## config.mk

```make
export PLATFORM = ihp-sg13g2
export DESIGN_NAME = data_access_unit
export DESIGN_NICKNAME = d
export VERILOG_FILES = /design/src/rtl/data_access_unit.sv
export SDC_FILE = /design/constraint.sdc
export NUM_CORES = 1
export LEC_CHECK = 0
export ABC_AREA = 0
export BUFFER_PORTS_ARGS = -buffer_cell sg13g2_buf_1
export CAP_MARGIN = 20
export CELL_PAD_IN_SITES_DETAIL_PLACEMENT = 0
export CELL_PAD_IN_SITES_GLOBAL_PLACEMENT = 1
export CORE_MARGIN = 20
export CORE_UTILIZATION = 45
export CTS_BUF_LIST = sg13g2_buf_4
export CTS_CLUSTER_SIZE = 6
export DETAILED_ROUTE_END_ITERATION = 16
export GPL_ROUTABILITY_DRIVEN = 0
export PLACE_DENSITY = 0.95
export REMOVE_ABC_BUFFERS = 1
export SLEW_MARGIN = 30
export SYNTH_ARGS = -nofsm -noshare
export SYNTH_HDL_FRONTEND = slang
export SYNTH_SLANG_ARGS = --single-unit
```

## constraint.sdc

```tcl
create_clock -name CLK -period 3.5 [get_ports CLK]
set_clock_uncertainty 0.2 [all_clocks]
set_input_delay 0.525 -clock CLK [delete_from_list [all_inputs] [get_ports CLK]]
set_output_delay 0.525 -clock CLK [all_outputs]
set_load 0.005 [all_outputs]
```

## src/rtl/data_access_unit.sv

```systemverilog
// data_access_unit: memory-stage sequencer between the instruction controller and the
// data-memory port. It accepts a load (RREQ) or store (CWE) request, runs one req/ack
// transaction on the memory port and pulses RDY when the access completes. Stores get
// byte-lane steering. Loads get lane alignment plus sign or zero extension.
//
// Ports
//   CLK, RST_N        clock (rising edge), asynchronous active-low reset
//   RREQ, CWE         load / store request levels from the controller (CWE wins)
//   FUNCT3            access size/sign: 000 B, 001 H, 010 W, 100 BU, 101 HU
//   ADDR, WDATA       effective byte address and store data (rs2)
//   RDY, ERR          one-cycle completion pulse; ERR marks a faulted (not issued) access
//   RDATA             extended load result, held until the next successful load
//   MEM_REQ/WE/ADDR/WDATA/BE   memory request, held stable until MEM_ACK
//   MEM_ACK, MEM_RDATA         memory completion and read word
module data_access_unit #(
  parameter int unsigned ADDR_W = 32,
  parameter int unsigned DATA_W = 32
) (
  input  logic              CLK,
  input  logic              RST_N,
  input  logic              RREQ,
  input  logic              CWE,
  input  logic [2:0]        FUNCT3,
  input  logic [ADDR_W-1:0] ADDR,
  input  logic [DATA_W-1:0] WDATA,
  output logic              RDY,
  output logic [DATA_W-1:0] RDATA,
  output logic              ERR,
  output logic              MEM_REQ,
  output logic              MEM_WE,
  output logic [ADDR_W-1:0] MEM_ADDR,
  output logic [DATA_W-1:0] MEM_WDATA,
  output logic [3:0]        MEM_BE,
  input  logic              MEM_ACK,
  input  logic [DATA_W-1:0] MEM_RDATA
);

  typedef enum logic [1:0] {StIdle, StWait, StDone} state_e;

  state_e              state_q, state_d;
  logic                rdy_q, rdy_d;
  logic                err_q, err_d;
  logic [DATA_W-1:0]   rdata_q, rdata_d;
  logic                mem_req_q, mem_req_d;
  logic                mem_we_q, mem_we_d;
  logic [ADDR_W-1:0]   mem_addr_q, mem_addr_d;
  logic [DATA_W-1:0]   mem_wdata_q, mem_wdata_d;
  logic [3:0]          mem_be_q, mem_be_d;
  logic [1:0]          off_q, off_d;
  logic [2:0]          funct3_q, funct3_d;
  logic                is_store_q, is_store_d;

  logic                is_store;
  logic                illegal;
  logic                misaligned;
  logic [DATA_W-1:0]   rd_shift;
  logic [DATA_W-1:0]   load_ext;

  // Request decode, only meaningful in StIdle
  always_comb begin
    is_store = CWE;
    illegal  = 1'b0;
    if (is_store) begin
      illegal = !(FUNCT3 inside {3'b000, 3'b001, 3'b010});
    end else begin
      illegal = !(FUNCT3 inside {3'b000, 3'b001, 3'b010, 3'b100, 3'b101});
    end
    misaligned = 1'b0;
    if (FUNCT3[1:0] == 2'b01) misaligned = ADDR[0];
    if (FUNCT3[1:0] == 2'b10) misaligned = (ADDR[1:0] != 2'b00);
  end

  // Load alignment: bring the addressed lane down to bit 0, then extend
  always_comb begin
    rd_shift = MEM_RDATA >> {off_q, 3'b000};
    case (funct3_q)
      3'b000:  load_ext = {{24{rd_shift[7]}}, rd_shift[7:0]};
      3'b001:  load_ext = {{16{rd_shift[15]}}, rd_shift[15:0]};
      3'b100:  load_ext = {24'h0, rd_shift[7:0]};
      3'b101:  load_ext = {16'h0, rd_shift[15:0]};
      default: load_ext = MEM_RDATA;
    endcase
  end

  always_comb begin
    state_d     = state_q;
    rdy_d       = 1'b0;
    err_d       = 1'b0;
    rdata_d     = rdata_q;
    mem_req_d   = mem_req_q;
    mem_we_d    = mem_we_q;
    mem_addr_d  = mem_addr_q;
    mem_wdata_d = mem_wdata_q;
    mem_be_d    = mem_be_q;
    off_d       = off_q;
    funct3_d    = funct3_q;
    is_store_d  = is_store_q;

    unique case (state_q)
      StIdle: begin
        if (CWE || RREQ) begin
          if (illegal || misaligned) begin
            // Fault: complete next cycle without touching memory
            state_d = StDone;
            rdy_d   = 1'b1;
            err_d   = 1'b1;
          end else begin
            state_d    = StWait;
            off_d      = ADDR[1:0];
            funct3_d   = FUNCT3;
            is_store_d = is_store;
            mem_req_d  = 1'b1;
            mem_we_d   = is_store;
            mem_addr_d = {ADDR[ADDR_W-1:2], 2'b00};
            if (is_store) begin
              case (FUNCT3[1:0])
                2'b00: begin
                  mem_be_d    = 4'b0001 << ADDR[1:0];
                  mem_wdata_d = {4{WDATA[7:0]}};
                end
                2'b01: begin
                  mem_be_d    = 4'b0011 << ADDR[1:0];
                  mem_wdata_d = {2{WDATA[15:0]}};
                end
                default: begin
                  mem_be_d    = 4'b1111;
                  mem_wdata_d = WDATA;
                end
              endcase
            end else begin
              mem_be_d    = 4'b1111;
              mem_wdata_d = '0;
            end
          end
        end
      end
      StWait: begin
        // Request levels are ignored here; the access runs to completion
        if (MEM_ACK) begin
          state_d   = StDone;
          mem_req_d = 1'b0;
          rdy_d     = 1'b1;
          if (!is_store_q) rdata_d = load_ext;
        end
      end
      StDone: begin
        // Requests seen here belong to the finishing instruction
        state_d = StIdle;
      end
      default: state_d = StIdle;
    endcase
  end

  always_ff @(posedge CLK or negedge RST_N) begin
    if (!RST_N) begin
      state_q     <= StIdle;
      rdy_q       <= 1'b0;
      err_q       <= 1'b0;
      rdata_q     <= '0;
      mem_req_q   <= 1'b0;
      mem_we_q    <= 1'b0;
      mem_addr_q  <= '0;
      mem_wdata_q <= '0;
      mem_be_q    <= 4'b0000;
      off_q       <= 2'b00;
      funct3_q    <= 3'b000;
      is_store_q  <= 1'b0;
    end else begin
      state_q     <= state_d;
      rdy_q       <= rdy_d;
      err_q       <= err_d;
      rdata_q     <= rdata_d;
      mem_req_q   <= mem_req_d;
      mem_we_q    <= mem_we_d;
      mem_addr_q  <= mem_addr_d;
      mem_wdata_q <= mem_wdata_d;
      mem_be_q    <= mem_be_d;
      off_q       <= off_d;
      funct3_q    <= funct3_d;
      is_store_q  <= is_store_d;
    end
  end

  assign RDY       = rdy_q;
  assign ERR       = err_q;
  assign RDATA     = rdata_q;
  assign MEM_REQ   = mem_req_q;
  assign MEM_WE    = mem_we_q;
  assign MEM_ADDR  = mem_addr_q;
  assign MEM_WDATA = mem_wdata_q;
  assign MEM_BE    = mem_be_q;

endmodule

```

## ihp-sg13g2_excerpts/config.mk

```make
# Some lines of ihp-sg13g2/config.mk
# A value set with ?= is a default, which the design's own settings replace.
export DONT_USE_CELLS += \
sg13g2_lgcp_1 \
sg13g2_sighold \
sg13g2_slgcp_1 \
sg13g2_dfrbp_2
export IO_PLACER_V ?= Metal2
export IO_PLACER_H ?= Metal3
export CORE_MARGIN ?= 17.5
export PLACE_DENSITY ?= 0.65
export MIN_ROUTING_LAYER    ?= Metal2
export MAX_ROUTING_LAYER    ?= Metal5
```

## ihp-sg13g2_excerpts/tech.lef

```lef
# Some lines of ihp-sg13g2/lef/sg13g2_tech.lef
LAYER Metal1
  TYPE ROUTING ;
  DIRECTION HORIZONTAL ;
  PITCH 0.42 ;
  WIDTH 0.16 ;
END Metal1
LAYER Metal2
  TYPE ROUTING ;
  DIRECTION VERTICAL ;
  PITCH 0.48 ;
  WIDTH 0.20 ;
END Metal2
LAYER Metal3
  TYPE ROUTING ;
  DIRECTION HORIZONTAL ;
  PITCH 0.42 ;
  WIDTH 0.20 ;
END Metal3
LAYER Metal4
  TYPE ROUTING ;
  DIRECTION VERTICAL ;
  PITCH 0.48 ;
  WIDTH 0.20 ;
END Metal4
LAYER Metal5
  TYPE ROUTING ;
  DIRECTION HORIZONTAL ;
  PITCH 0.42 ;
  WIDTH 0.20 ;
END Metal5
# Some lines of ihp-sg13g2/lef/sg13g2_stdcell.lef
SITE CoreSite
  CLASS CORE ;
  SIZE 0.48 BY 3.78 ;
END CoreSite
```

## ihp-sg13g2_excerpts/setRC.tcl

```tcl
# Some lines of ihp-sg13g2/setRC.tcl
# Resistance in kohm and capacitance in pF, per um of wire. Final timing uses extracted values instead.
set_layer_rc -layer Metal2 -resistance 2.53519E-03 -capacitance 1.69121E-04
set_layer_rc -layer Metal3 -resistance 1.54329E-03 -capacitance 1.82832E-04
set_layer_rc -layer Metal4 -resistance 6.31424E-04 -capacitance 1.66454E-04
set_layer_rc -layer Metal5 -resistance 6.84051E-04 -capacitance 8.57431E-05
set_wire_rc -signal -resistance 2.07259E-03 -capacitance 1.73072E-04
set_wire_rc -clock -resistance 2.48603E-03 -capacitance 1.44812E-04
```

## ihp-sg13g2_excerpts/cells.lib

```liberty
/* An excerpt, not the whole library; the values are those that the flow read. Cells: for some kinds
   of gate, the type with the most total area after synthesis of the first run. Some cells of the
   worst setup path after synthesis of the first run are included. Some of that path's arcs have
   their delay table, in full. Of an arc's conditions, only those that set its delay on the path are
   kept. The other tables are samples, cut to their first index points. Other cells, attributes and
   tables are omitted. */
/* ihp-sg13g2/lib/sg13g2_stdcell_typ_1p20V_25C.lib */
library (sg13g2_stdcell_typ_1p20V_25C) {
  delay_model : table_lookup;
  capacitive_load_unit (1,pf);
  leakage_power_unit : "1pW";
  time_unit : "1ns";
  voltage_unit : "1V";
  nom_temperature : 25;
  nom_voltage : 1.2;
  operating_conditions (sg13g2_stdcell_typ_1p20V_25C) {
    process : 1;
    temperature : 25;
    voltage : 1.2;
  }
  lu_table_template (TIMING_DELAY_7x7ds1) {
    variable_1 : input_net_transition;
    variable_2 : total_output_net_capacitance;
  }
  power_lut_template (passive_POWER_7x1ds1) {
    variable_1 : input_transition_time;
  }
  cell (sg13g2_a21oi_1) {
    area : 9.072;
    cell_leakage_power : 114.477;
    pin (Y) {
      direction : "output";
      function : "!((A1*A2)+B1)";
      timing () {
        related_pin : "B1";
        timing_sense : negative_unate;
        timing_type : combinational;
        when : "(A1 * !A2)";
        cell_fall (TIMING_DELAY_7x7ds1) {
          index_1 ("0.0186, 0.0966, 0.174, 0.3294, 0.6408, 1.263, 2.5074");
          index_2 ("0.001, 0.0234, 0.039, 0.0648, 0.108, 0.18, 0.3");
          values ( \
            "0.0222611, 0.0743531, 0.10908, 0.166455, 0.262454, 0.422416, 0.68893", \
            "0.0440485, 0.120523, 0.158282, 0.216673, 0.31273, 0.47274, 0.739557", \
            "0.0556424, 0.155019, 0.199287, 0.263072, 0.361697, 0.521813, 0.78804", \
            "0.0705636, 0.206756, 0.263456, 0.340963, 0.451861, 0.618426, 0.885465", \
            "0.0902977, 0.282609, 0.35997, 0.462048, 0.600134, 0.793414, 1.07854", \
            "0.11463, 0.387467, 0.498386, 0.638619, 0.826027, 1.07259, 1.41312", \
            "0.142128, 0.521548, 0.682962, 0.887897, 1.14802, 1.48885, 1.93339" \
          );
        }
      }
    }
    pin (A1) {
      direction : "input";
      capacitance : 0.00301392;
    }
    pin (A2) {
      direction : "input";
      capacitance : 0.00304949;
    }
    pin (B1) {
      direction : "input";
      capacitance : 0.00287829;
    }
  }
  cell (sg13g2_buf_4) {
    area : 14.5152;
    pin (X) {
      direction : "output";
      function : "A";
      timing () {
        related_pin : "A";
        timing_sense : positive_unate;
        timing_type : combinational;
        cell_fall (TIMING_DELAY_7x7ds1) {
          index_1 ("0.0186, 0.0966, 0.174, 0.3294, 0.6408, 1.263, 2.5074");
          index_2 ("0.001, 0.0936, 0.156, 0.2592, 0.432, 0.72, 1.2");
          values ( \
            "0.0624446, 0.126646, 0.162059, 0.219971, 0.3164, 0.47678, 0.744084", \
            "0.0998451, 0.165055, 0.200625, 0.258456, 0.354944, 0.515315, 0.782426", \
            "0.124525, 0.191821, 0.227359, 0.285247, 0.381483, 0.541902, 0.809068", \
            "0.159644, 0.231784, 0.267445, 0.325087, 0.421314, 0.581694, 0.848629", \
            "0.206049, 0.287523, 0.324136, 0.381138, 0.476863, 0.636349, 0.903047", \
            "0.260422, 0.356317, 0.393672, 0.451581, 0.546171, 0.704788, 0.970741", \
            "0.316414, 0.433542, 0.476436, 0.536923, 0.632485, 0.792146, 1.05667" \
          );
        }
      }
    }
    pin (A) {
      direction : "input";
      capacitance : 0.00370215;
    }
  }
  cell (sg13g2_dfrbpq_1) {
    area : 48.9888;
    cell_leakage_power : 510.516;
    pin (Q) {
      direction : "output";
      function : "IQ";
    }
    pin (CLK) {
      direction : "input";
      capacitance : 0.00276968;
      internal_power () {
        rise_power (passive_POWER_7x1ds1) {
          index_1 ("0.0186, 0.0966");
          values ( \
            "0.0110468, 0.0106605" \
          );
        }
      }
    }
    pin (D) {
      direction : "input";
      capacitance : 0.00141962;
    }
    pin (RESET_B) {
      direction : "input";
      capacitance : 0.00508666;
    }
    ff (IQ,IQN) {
      clear : "RESET_B'";
      clocked_on : "CLK";
      next_state : "D";
    }
  }
  cell (sg13g2_mux2_1) {
    area : 18.144;
    cell_leakage_power : 246.339;
    pin (X) {
      direction : "output";
      function : "(!S*A0)+(S*A1)";
    }
    pin (A0) {
      direction : "input";
      capacitance : 0.00278055;
    }
    pin (A1) {
      direction : "input";
      capacitance : 0.00288461;
    }
    pin (S) {
      direction : "input";
      capacitance : 0.00505031;
    }
  }
  cell (sg13g2_nand3b_1) {
    area : 12.7008;
    cell_leakage_power : 134.524;
    pin (Y) {
      direction : "output";
      function : "!(!A_N*B*C)";
    }
    pin (A_N) {
      direction : "input";
      capacitance : 0.00222256;
    }
    pin (B) {
      direction : "input";
      capacitance : 0.00297309;
    }
    pin (C) {
      direction : "input";
      capacitance : 0.00298984;
    }
  }
  cell (sg13g2_o21ai_1) {
    area : 9.072;
    cell_leakage_power : 126.64;
    pin (Y) {
      direction : "output";
      function : "!((A1+A2)*B1)";
    }
    pin (A1) {
      direction : "input";
      capacitance : 0.00337155;
    }
    pin (A2) {
      direction : "input";
      capacitance : 0.0033406;
    }
    pin (B1) {
      direction : "input";
      capacitance : 0.00320963;
    }
  }
}
```

# Cells and area after synthesis of the first run, for the excerpt's cell types

Cells by type:

| cell type        | count | area (um2) |
|---|---|---|
| dfrbpq_1         | 109   | 5339.8 |
| mux2_1           | 62    | 1124.9 |
| o21ai_1          | 94    | 852.8 |
| a21oi_1          | 35    | 317.5 |
| nand3b_1         | 18    | 228.6 |
| buf_4            | 8     | 116.1 |
| other types (24) | 184   | 1868.2 |
| all cells        | 510   | 9848.0 |

# Worst setup path after synthesis of the first run, arc by arc

OpenSTA, ideal clock, no wires.

Path kind: input port to flip-flop
Input arrival: 0.5250 ns

Arcs:

| cell type | pins    | edges        | input slew (ns) | fanout | load capacitance (pF) | cell delay (ns) |
|---|---|---|---|---|---|---|
| nor4_2    | A -> Y  | fall -> rise | 0.0000          | 1      | 0.0030                | 0.1168 |
| a21oi_1   | B1 -> Y | rise -> fall | 0.0872          | 1      | 0.0036                | 0.0498 |
| buf_4     | A -> X  | fall -> fall | 0.0446          | 8      | 0.0241                | 0.0910 |
| nor2_2    | A -> Y  | fall -> rise | 0.0340          | 1      | 0.0039                | 0.0527 |
| buf_4     | A -> X  | rise -> rise | 0.0409          | 6      | 0.0450                | 0.1189 |
| buf_8     | A -> X  | rise -> rise | 0.0615          | 10     | 0.0510                | 0.0964 |
| mux2_1    | S -> X  | rise -> fall | 0.0402          | 1      | 0.0014                | 0.1491 |

Data arrival time: 1.1998 ns
Data required time: 3.1775 ns
Setup slack: 1.9778 ns

==> results of run 1 <==
[worst min path at each step]
stage                      start      endpoint  cells after the start
global route        MEM_WDATA[1]  MEM_WDATA[1]                      2
floorplan               RDATA[7]      RDATA[7]                      2
global placement        RDATA[7]      RDATA[7]                      2
detailed placement      RDATA[7]      RDATA[7]                      2
CTS                     RDATA[7]      RDATA[7]                      2
finish                  RDATA[7]      RDATA[7]                      2
[power breakdown]
part           internal, mW  total (mW)  switching, mW
clock                 0.180       0.430          0.249
combinational         0.595        1.22          0.630
sequential             2.45        2.66          0.212
[state kept, by name, summed over array words and instances, names as in the netlist]
| signal | flops |
|---|---|
| ERR | 1 |
| MEM_ADDR | 30 |
| MEM_BE | 4 |
| MEM_REQ | 1 |
| MEM_WDATA | 32 |
| RDATA | 32 |
| RDY | 1 |
| funct3_q | 3 |
| is_store_q | 1 |
| off_q | 2 |
| state_q | 2 |
[critical path, delay by kind of cell]
family / cells / cell delay, ns
buffers and inverters: 4 / 0.78
AND/OR/NAND/NOR: 2 / 0.39
multiplexers: 1 / 0.21
AO/OA/AOI/OAI: 1 / 0.16
[cell usage in the layout (no fill, tap or decap), drive strengths merged]
cell,count
nor4,1
nand3b,18
a21o,1
nand2b,1
dfrbpq,109
and3,1
a221oi,7
tielo,2
mux4,2
and2,16
nand2,27
mux2,65
o21ai,94
buf,289
nor2b,14
nand3,16
nor3,2
a22oi,16
nor2,7
a21oi,36
inv,25
or2,8
[layout make-up]
type,count,area share
Clock inverter,3,0.00142
Sequential cell,109,0.465
Clock buffer,17,0.0215
Inverter,22,0.0104
Timing Repair Buffer,272,0.172
Multi-Input combinational cell,332,0.329
Tie cell,2,0.00126
[through the flow]
step           worst slack, ns  instance area [um^2]  cells  hold WS, ns   util
2_1_floorplan            0.678                  9250    465       0.0701      -
3_3_place_gp              1.22                 11200    737       0.0779  0.530
3_5_place_dp              1.12                 11200    737       0.0779  0.530
4_1_cts                   1.45                 11500    757       0.0934  0.543
5_1_grt                   1.35                 11500    757        0.117  0.543
6_report                  1.41                 11500    757       0.0942  0.543
[routing by layer]
layer	track usage	vias up	routed length (um)
Metal1	-	2368	-
Metal4	0	0	465
Metal3	0.144	88	11000
Metal5	0	-	0
Metal2	0.198	2066	11400
[cell families (layout without fill, tap and decap cells)]
group / after synthesis / after routing / share of synthesized area
other: 1 / 2 / 0.000737
multiplexers: 67 / 67 / 0.128
AO/OA/AOI/OAI: 154 / 154 / 0.150
flip-flops: 109 / 109 / 0.542
buffers and inverters: 68 / 314 / 0.0733
AND/OR/NAND/NOR: 111 / 111 / 0.106
==> results.sh, run 1 <==
export IMPL_drive_gt1_frac=0.0357
export IMPL_grt_pass1_wl_um=34000
export IMPL_dr_pass1_iters=4
export IMPL_routed_wl_um=22900
export IMPL_row_count=38
export IMPL_wl_per_cell_um=30.3
export IMPL_path_clk_slew_ns=0.05
export IMPL_crit_path_max_incr_delay_ns=0.26
export IMPL_power_density_nw_per_um2=376
export IMPL_slew_viol_final=0
export IMPL_netlist_top_cell_by_area="dfrbpq_1"
export IMPL_p_total_mw=4.32
export IMPL_fmaxAchievable_mhz=479
export IMPL_setup_viol=0
export IMPL_die_y_um=188
export IMPL_drv_fanout=1
export IMPL_antenna_cells=0
export IMPL_crit_end="MEM_ADDR[28]"
export IMPL_synth_seq_cells=109
export IMPL_clockBufferDepth=2
export IMPL_initial_core_util=0.465
export IMPL_post_synth_top_count_cell="dfrbpq_1"
export IMPL_hp_class="flip-flop to flip-flop"
export IMPL_cts_hold_buf=0
export IMPL_postCtsSetupRepairBufs=0
export IMPL_cp_cell_sequence="buf_1, buf_1, nor4_2, a21oi_1, nor2_2, buf_1, buf_1, mux2_1"
export IMPL_cts_root_buf="buf_4"
export IMPL_nFillCells=1166
export IMPL_numCtsBuffers=17
export IMPL_syn2layout_area_growth_pct=16.7
export IMPL_numPortBuffers=205
export IMPL_synth_top_area_frac=0.542
export IMPL_multiInputGateArea_um2=3780
export IMPL_p_leak_nw=667
export IMPL_yosysWarnings=1
export IMPL_r2r_cells=6
export IMPL_critPathLaunchType="primary input"
export IMPL_via_per_inst=5.97
export IMPL_drcViolationCount=0
export IMPL_fp_dieW_um=188
export IMPL_ys_seq_area_frac=0.542
export IMPL_clock_sinks=109
export IMPL_relSlewSlack=0.847
export IMPL_max_slew_worst_pin_slew_ns=0.385
export IMPL_fin_nets=860
export IMPL_rsz0062_at_grt="no"
export IMPL_period_share=0.596
export IMPL_fp_dieArea_um2=35300
export IMPL_postCtsResizedCells=0
export IMPL_critPathSlowestCell="buf_1"
export IMPL_path_common_cell="buf_1"
export IMPL_max_vdd_ir_drop_mv=4.16
export IMPL_rr_endpoint="MEM_ADDR[28]"
export IMPL_cts_tree="built"
export IMPL_rrSetupSlack_ns=1.69
export IMPL_regArea_um2=5340
export IMPL_violations="max-fanout violations"
export IMPL_syn_cell_area_um2=9850
export IMPL_grtUsageTotal=0.0842
export IMPL_required_ns=3.48
export IMPL_synthCells=510
export IMPL_crit_path_end_kind="flip-flop"
export IMPL_final_min_clock_period_ns=2.09
export IMPL_r2r_start="state_q[0]"
export IMPL_worstPathArrival_ns=2.06
export IMPL_synth_avg_cell_area_um2=19.3
export IMPL_fp_coreArea_um2=21200
export IMPL_outcome="complete, but fails checks"
export IMPL_num_vias=4522
export IMPL_grt_ovfl_total=0
export IMPL_synth_common_cells="dfrbpq_1 (109), o21ai_1 (94), mux2_1 (62)"
export IMPL_dp_hpwl_um=19300
export IMPL_critPathKind="primary input to flip-flop"
export IMPL_drtIter0Drc=254
export IMPL_grt_pass1_vias=4801
export IMPL_synth_ff_type="dfrbpq_1"
export IMPL_grt_start_max_net_pins=17
export IMPL_crit_start="FUNCT3[0]"
export IMPL_io_pin_count=208
export IMPL_hold_violations=0
export IMPL_ys_top_cells_by_area="dfrbpq_1 (54%), mux2_1 (11%), o21ai_1 (8.7%), a21oi_1 (3.2%), nand3b_1 (2.3%)"
export IMPL_synth_cell_types=30
export IMPL_grt_antenna_before_repair=0
export IMPL_cp_max_fo=8
export IMPL_nWellTaps=0
export IMPL_clk_latency_ns=0.29
export IMPL_fin_setup_tns_ns=0
export IMPL_htreeDepth=4
export IMPL_postRouteAntennaNets=0
export IMPL_maxCapViolations=0
No activity file was read; power rests on OpenSTA's default activity.
==> run 2, diff against run 1 <==
- ABC_AREA: 0 -> 1
- CORE_UTILIZATION: 45 -> 40
- clock period: 3.5 -> 2.1 ns (I/O delays scaled with it)
==> run 2 against run 1 <==
The flow still finishes with violations (max-fanout violations). First-iteration DRC count rose by 14%. Utilization fell by 3.4 points. Setup slack got worse by 1.0 ns. Register-to-register slack got worse by 1.2 ns. Critical path type unchanged. Highest routed layer unchanged.
==> results.sh, run 2 <==
export IMPL_hold_depth=3
export IMPL_postCtsResizedCells=0
export IMPL_fin_setup_tns_ns=0
export IMPL_setup_viol=0
export IMPL_dp_hpwl_um=20900
export IMPL_routed_wl_um=25400
export IMPL_critPathLaunchType="primary input"
export IMPL_internal_power_mw=5.38
export IMPL_grt_antenna_before_repair=0
export IMPL_clockPowerShare=0.097
export IMPL_crit_family="buffers and inverters"
export IMPL_rr_endpoint="RDATA[21]"
export IMPL_ys_top_cells_by_area="dfrbpq_1 (52%), nand2_1 (10%), o21ai_1 (8.7%), inv_1 (4.8%), a21oi_1 (3.7%)"
export IMPL_syn2layout_area_growth_pct=23.0
export IMPL_grt_start_max_net_pins=17
export IMPL_rsz0062_at_grt="no"
export IMPL_grt_pass1_vias=5487
export IMPL_power_density_nw_per_um2=586
export IMPL_clk_latency_ns=0.30
export IMPL_initial_core_util=0.414
export IMPL_numCtsBuffers=17
export IMPL_critPathSlowestCell="dlygate4sd3_1"
export IMPL_postCtsSetupRepairBufs=0
export IMPL_hp_class="primary input to flip-flop"
export IMPL_min_to="funct3_q[2]"
export IMPL_synthCells=676
export IMPL_grt_pass1_wl_um=37700
export IMPL_crit_path_end_kind="flip-flop"
export IMPL_dr_pass1_iters=4
export IMPL_fp_coreArea_um2=24800
export IMPL_p_leak_nw=829
export IMPL_pwr_share_comb=0.293
export IMPL_io_pin_count=208
export IMPL_seqPwrFrac=0.610
export IMPL_htreeDepth=4
export IMPL_grtUsageTotal=0.0845
export IMPL_r2r_cells=10
export IMPL_fmaxAchievable_mhz=590
export IMPL_cp_num_buf_inv=5
export IMPL_postLayoutCoreUtil=0.509
export IMPL_final_cells=974
export IMPL_relSlewSlack=0.869
export IMPL_yosysWarnings=1
export IMPL_cts_root_buf="buf_4"
export IMPL_max_slew_worst_pin_slew_ns=0.329
export IMPL_crit_path_max_incr_delay_ns=0.34
export IMPL_clock_sinks=109
export IMPL_drv_fanout=1
export IMPL_fp_dieArea_um2=40000
export IMPL_path_clk_slew_ns=0.05
export IMPL_drcViolationCount=0
export IMPL_num_vias=5259
export IMPL_postRouteAntennaNets=0
export IMPL_worstPathArrival_ns=1.69
export IMPL_max_vdd_ir_drop_mv=10.9
export IMPL_drive_gt1_frac=0.0678
export IMPL_critPathKind="primary input to flip-flop"
export IMPL_synth_top_area_frac=0.521
export IMPL_path_common_cell="buf_1"
export IMPL_maxCapViolations=0
export IMPL_switching_share=0.271
export IMPL_nWellTaps=0
export IMPL_outcome="complete, but fails checks"
export IMPL_fp_dieW_um=200
export IMPL_via_per_inst=5.40
export IMPL_wl_per_cell_um=26.1
export IMPL_final_cell_mix="buf_1 (270), nand2_1 (143), dfrbpq_1 (109)"
export IMPL_switchingPower_mw=2.00
export IMPL_post_synth_top_count_cell="nand2_1"
export IMPL_violations="max-fanout violations"
export IMPL_r2r_start="state_q[0]"
export IMPL_synth_avg_cell_area_um2=15.2
export IMPL_min_from="FUNCT3[2]"
export IMPL_dp_cells=916
export IMPL_p_total_mw=7.38
export IMPL_final_min_clock_period_ns=1.69
export IMPL_die_y_um=200
export IMPL_row_count=41
export IMPL_clockBufferDepth=2
export IMPL_synth_cell_types=24
export IMPL_hold_violations=0
export IMPL_synth_seq_cells=109
export IMPL_fin_nets=1077
export IMPL_ys_seq_area_frac=0.521
export IMPL_slew_viol_final=0
export IMPL_cts_hold_buf=36
export IMPL_numPortBuffers=205
export IMPL_rrSetupSlack_ns=0.54
export IMPL_antenna_cells=0
export IMPL_layout_commonest_cell="buf_1"
export IMPL_period_share=0.807
export IMPL_drtIter0Drc=289
export IMPL_synth_ff_type="dfrbpq_1"
export IMPL_cts_tree="built"
export IMPL_cp_max_fo=8
export IMPL_cp_cell_sequence="dlygate4sd3_1, buf_1, nand2_1, nor2_1, inv_4, buf_1, buf_1, a21oi_1, nor2b_2, nor2b_2"
export IMPL_syn_cell_area_um2=10300
export IMPL_synth_common_cells="nand2_1 (143), dfrbpq_1 (109), o21ai_1 (98)"
export IMPL_required_ns=2.10
export IMPL_netlist_top_cell_by_area="dfrbpq_1"
export IMPL_grt_ovfl_total=0
-- run 2: cell types whose count changed after synthesis, moves of 9 or more --
cell,change
mux2_1,-62
nand2_1,+116
nor2b_2,+19
inv_1,+68
and2_1,-15
nor2_1,+22
nand2b_1,+22
nand3b_1,-18
nand3_1,+9
-- run 2: area by class of cell --
type                            instances  area, um^2
Fill cell                            1433       12200
Sequential cell                       109        5340
Multi-Input combinational cell        427        3730
Timing Repair Buffer                  318        2700
Inverter                               98         562
Clock buffer                           17         247
Clock inverter                          3        16.3
Tie cell                                2        14.5
-- run 2: layer usage --
layer   part of all wire  wire [um]  up-vias  GRT usage
Metal5                 0          0        -          0
Metal4             0.029        725        0          0
Metal3              0.49      12400      102      0.147
Metal2              0.48      12200     2330      0.196
Metal1                 -          -     2827          -
-- run 2: kinds of logic after synthesis --
family	share of synthesized area
buffers and inverters	0.115
other	0.000708
AND/OR/NAND/NOR	0.213
AO/OA/AOI/OAI	0.151
flip-flops	0.521
-- run 2: how the worst max path moves through the flow --
stage / from / slack (ns) / cells after the start / to
3_5_place_dp: FUNCT3[1] / 0.29 / 12 / MEM_ADDR[25]
3_3_place_gp: ADDR[1] / 0.35 / 11 / MEM_ADDR[3]
6_report: MEM_ACK / 0.41 / 10 / RDATA[21]
5_1_grt: MEM_ACK / 0.36 / 10 / RDATA[21]
2_1_floorplan: FUNCT3[1] / -0.69 / 8 / MEM_ADDR[10]
4_1_cts: MEM_ACK / 0.42 / 10 / RDATA[21]
-- run 2: worst reg2reg max path: cells and delay by family (launching register included) --
family                 cells  stage delay (ns)
AOI/OAI and AO/OA          1             0.09
buffers and inverters      4             0.46
and+or+nand+nor            5             0.50
DFF                        1             0.20
-- run 2: power groups by stage --
stage / sequential, mW / combinational (mW) / clock, mW
2_1_floorplan: 4.52 / 1.04 / 0
3_3_place_gp: 4.55 / 2.10 / 0
3_5_place_dp: 4.54 / 2.15 / 0
4_1_cts: 4.52 / 2.19 / 0.736
5_1_grt: 4.59 / 2.45 / 0.805
6_report: 4.50 / 2.16 / 0.715
-- run 2: per-stage QoR --
| step | hold slack [ns] | instance area [um^2] | worst slack [ns] |
|---|---|---|---|
| 6_report | 0.0298 | 12600 | 0.406 |
| 4_1_cts | 0.00265 | 12600 | 0.420 |
| 5_1_grt | 0.00284 | 12600 | 0.362 |
| 3_3_place_gp | 0.0735 | 11700 | 0.353 |
| 3_5_place_dp | 0.0783 | 11700 | 0.292 |
| 2_1_floorplan | 0.0737 | 9650 | -0.689 |
==> run 3, diff against run 2 <==
- ABC_AREA: 1 -> 0
- CORE_UTILIZATION: 40 -> 41
- clock period: 2.1 -> 1.8 ns (I/O delays scaled with it)
==> run 3 against run 2 <==
The flow still finishes with violations (max-fanout violations). Clock power is 18% higher. Via count is 10% lower. Sequential share of layout area is 1.4 points higher. Global-route usage is 0.30 points lower. Register-to-register slack worse by 0.19 ns. Non-clock buffer count is 2 higher. Sequential power is 15% higher. Flip-flop and latch count stayed put. Hold slack worse by 0.015 ns. Critical path depth is 2 lower. Clock-buffer cell count stayed put.
==> results.sh, run 3 (synthesis gave the netlist of run 1 again) <==
export IMPL_outcome="complete, but fails checks"
export IMPL_violations="max-fanout violations"
export IMPL_p_leak_nw=763
export IMPL_r2r_start="off_q[0]"
export IMPL_cts_root_buf="buf_4"
export IMPL_num_vias=4727
export IMPL_crit_path_max_incr_delay_ns=0.36
export IMPL_wl_metal3_um=11000
export IMPL_routed_wl_um=23500
export IMPL_critPathKind="primary input to flip-flop"
export IMPL_hold_violations=0
export IMPL_via_per_inst=5.87
export IMPL_crit_path_end_kind="flip-flop"
export IMPL_final_cell_mix="buf_1 (268), dfrbpq_1 (109), o21ai_1 (94)"
export IMPL_drv_fanout=1
export IMPL_preCtsSetupSlack_ns=0.215
export IMPL_max_slew_worst_pin_slew_ns=0.418
export IMPL_layout_commonest_cell="buf_1"
export IMPL_critPathLaunchType="primary input"
export IMPL_required_ns=1.77
export IMPL_die_y_um=195
export IMPL_final_min_clock_period_ns=1.54
export IMPL_multiInputGateArea_um2=3780
export IMPL_drcViolationCount=0
export IMPL_slew_viol_final=0
export IMPL_numCtsBuffers=17
export IMPL_fin_nets=908
export IMPL_cts_tree="built"
export IMPL_cp_max_fo=8
export IMPL_worstPathArrival_ns=1.51
export IMPL_rr_endpoint="RDATA[0]"
export IMPL_path_clk_slew_ns=0.05
export IMPL_io_pin_count=208
export IMPL_grt_pass1_wl_um=35500
export IMPL_wl_per_cell_um=29.2
export IMPL_rsz0062_at_grt="no"
export IMPL_clockBufferDepth=2
export IMPL_period_share=0.853
export IMPL_postCtsSetupRepairBufs=0
export IMPL_setup_slack_ns=0.264
export IMPL_nFillCells=1343
export IMPL_postRouteAntennaNets=0
export IMPL_crit_family="buffers and inverters"
export IMPL_initial_core_util=0.421
export IMPL_relSlewSlack=0.833
export IMPL_syn2layout_area_growth_pct=24.0
export IMPL_whs_ns=0.0147
export IMPL_htreeDepth=4
export IMPL_rrSetupSlack_ns=0.35
export IMPL_min_to="MEM_WDATA[5]"
export IMPL_regArea_um2=5340
export IMPL_grt_ovfl_total=0
export IMPL_power_density_nw_per_um2=693
export IMPL_hold_depth=3
export IMPL_wl_metal2_um=12000
export IMPL_cp_cell_sequence="dlygate4sd3_1, buf_1, nand3b_1, nand2b_1, buf_1, buf_1, nand2_1, nand3b_1"
export IMPL_hp_class="primary input to flip-flop"
export IMPL_routed_wl_metal4_um=501
export IMPL_clock_sinks=109
export IMPL_antenna_cells=0
export IMPL_fp_coreArea_um2=23400
export IMPL_maxCapViolations=0
export IMPL_drive_gt1_frac=0.0534
export IMPL_fmaxAchievable_mhz=651
export IMPL_r2r_cells=5
export IMPL_setup_viol=0
export IMPL_nWellTaps=0
export IMPL_critPathSlowestCell="dlygate4sd3_1"
export IMPL_grt_start_max_net_pins=17
export IMPL_path_common_cell="buf_1"
export IMPL_fp_dieArea_um2=38000
export IMPL_fp_dieW_um=195
export IMPL_grt_antenna_before_repair=0
export IMPL_grtUsageTotal=0.0816
export IMPL_min_from="WDATA[5]"
export IMPL_fin_setup_tns_ns=0
export IMPL_clk_latency_ns=0.29
export IMPL_crit_start="MEM_ACK"
export IMPL_max_vdd_ir_drop_mv=6.90
export IMPL_drtIter0Drc=221
export IMPL_numPortBuffers=205
export IMPL_dr_pass1_iters=4
export IMPL_dp_hpwl_um=19300
export IMPL_grt_pass1_vias=4992
export IMPL_postLayoutCoreUtil=0.523
export IMPL_cp_num_buf_inv=4
export IMPL_row_count=40
run 3: cell type report:
| type | count | share of cell area |
|---|---|---|
| clock inverter | 3 | 0.00134 |
| clock buffer | 17 | 0.0202 |
| tie | 2 | 0.00119 |
| multi-input combinational | 332 | 0.309 |
| timing repair buffer | 320 | 0.221 |
| sequential | 109 | 0.437 |
| inverter | 22 | 0.00980 |
run 3: worst min-delay path, cell delays in order:
cell	delay (ns)
buf_1	0.08
inv_1	0.06
o21ai_1	0.07
run 3: worst max path at each step:
| stage | end | slack (ns) | cells past startpoint |
|---|---|---|---|
| 2_1_floorplan | funct3_q[1] | -0.77 | 3 |
| 3_3_place_gp | MEM_ADDR[7] | 0.28 | 7 |
| 3_5_place_dp | MEM_WDATA[6] | 0.21 | 7 |
| 4_1_cts | RDATA[2] | 0.36 | 5 |
| 5_1_grt | RDATA[28] | 0.19 | 8 |
| 6_report | RDATA[18] | 0.26 | 8 |
run 3: per-stage QoR:
step / instances / instance area, um^2 / power, mW
after global placement: 749 / 11400 / 7.59
final: 805 / 12200 / 8.46
after floorplan: 465 / 9250 / 6.41
after detailed placement: 749 / 11400 / 7.65
after CTS: 803 / 12200 / 8.52
after global routing: 805 / 12200 / 8.92
run 3: what timing repair did:
action | in CTS | in global routing
hold buffers | 34 | 2
hold endpoints to repair | 36 | 2
gates resized for setup | 0 | 0
run 3: layer usage:
metal,up-vias,part of all wire,global-route usage
Metal2,2174,0.51,0.196
Metal4,0,0.021,0.00197
Metal3,84,0.47,0.135
Metal5,-,0,0
Metal1,2469,-,-
run 3: power breakdown:
part	switching [mW]	total (mW)	internal [mW]
Sequential	0.426	5.19	4.76
Combinational	1.21	2.43	1.22
Clock	0.492	0.844	0.351
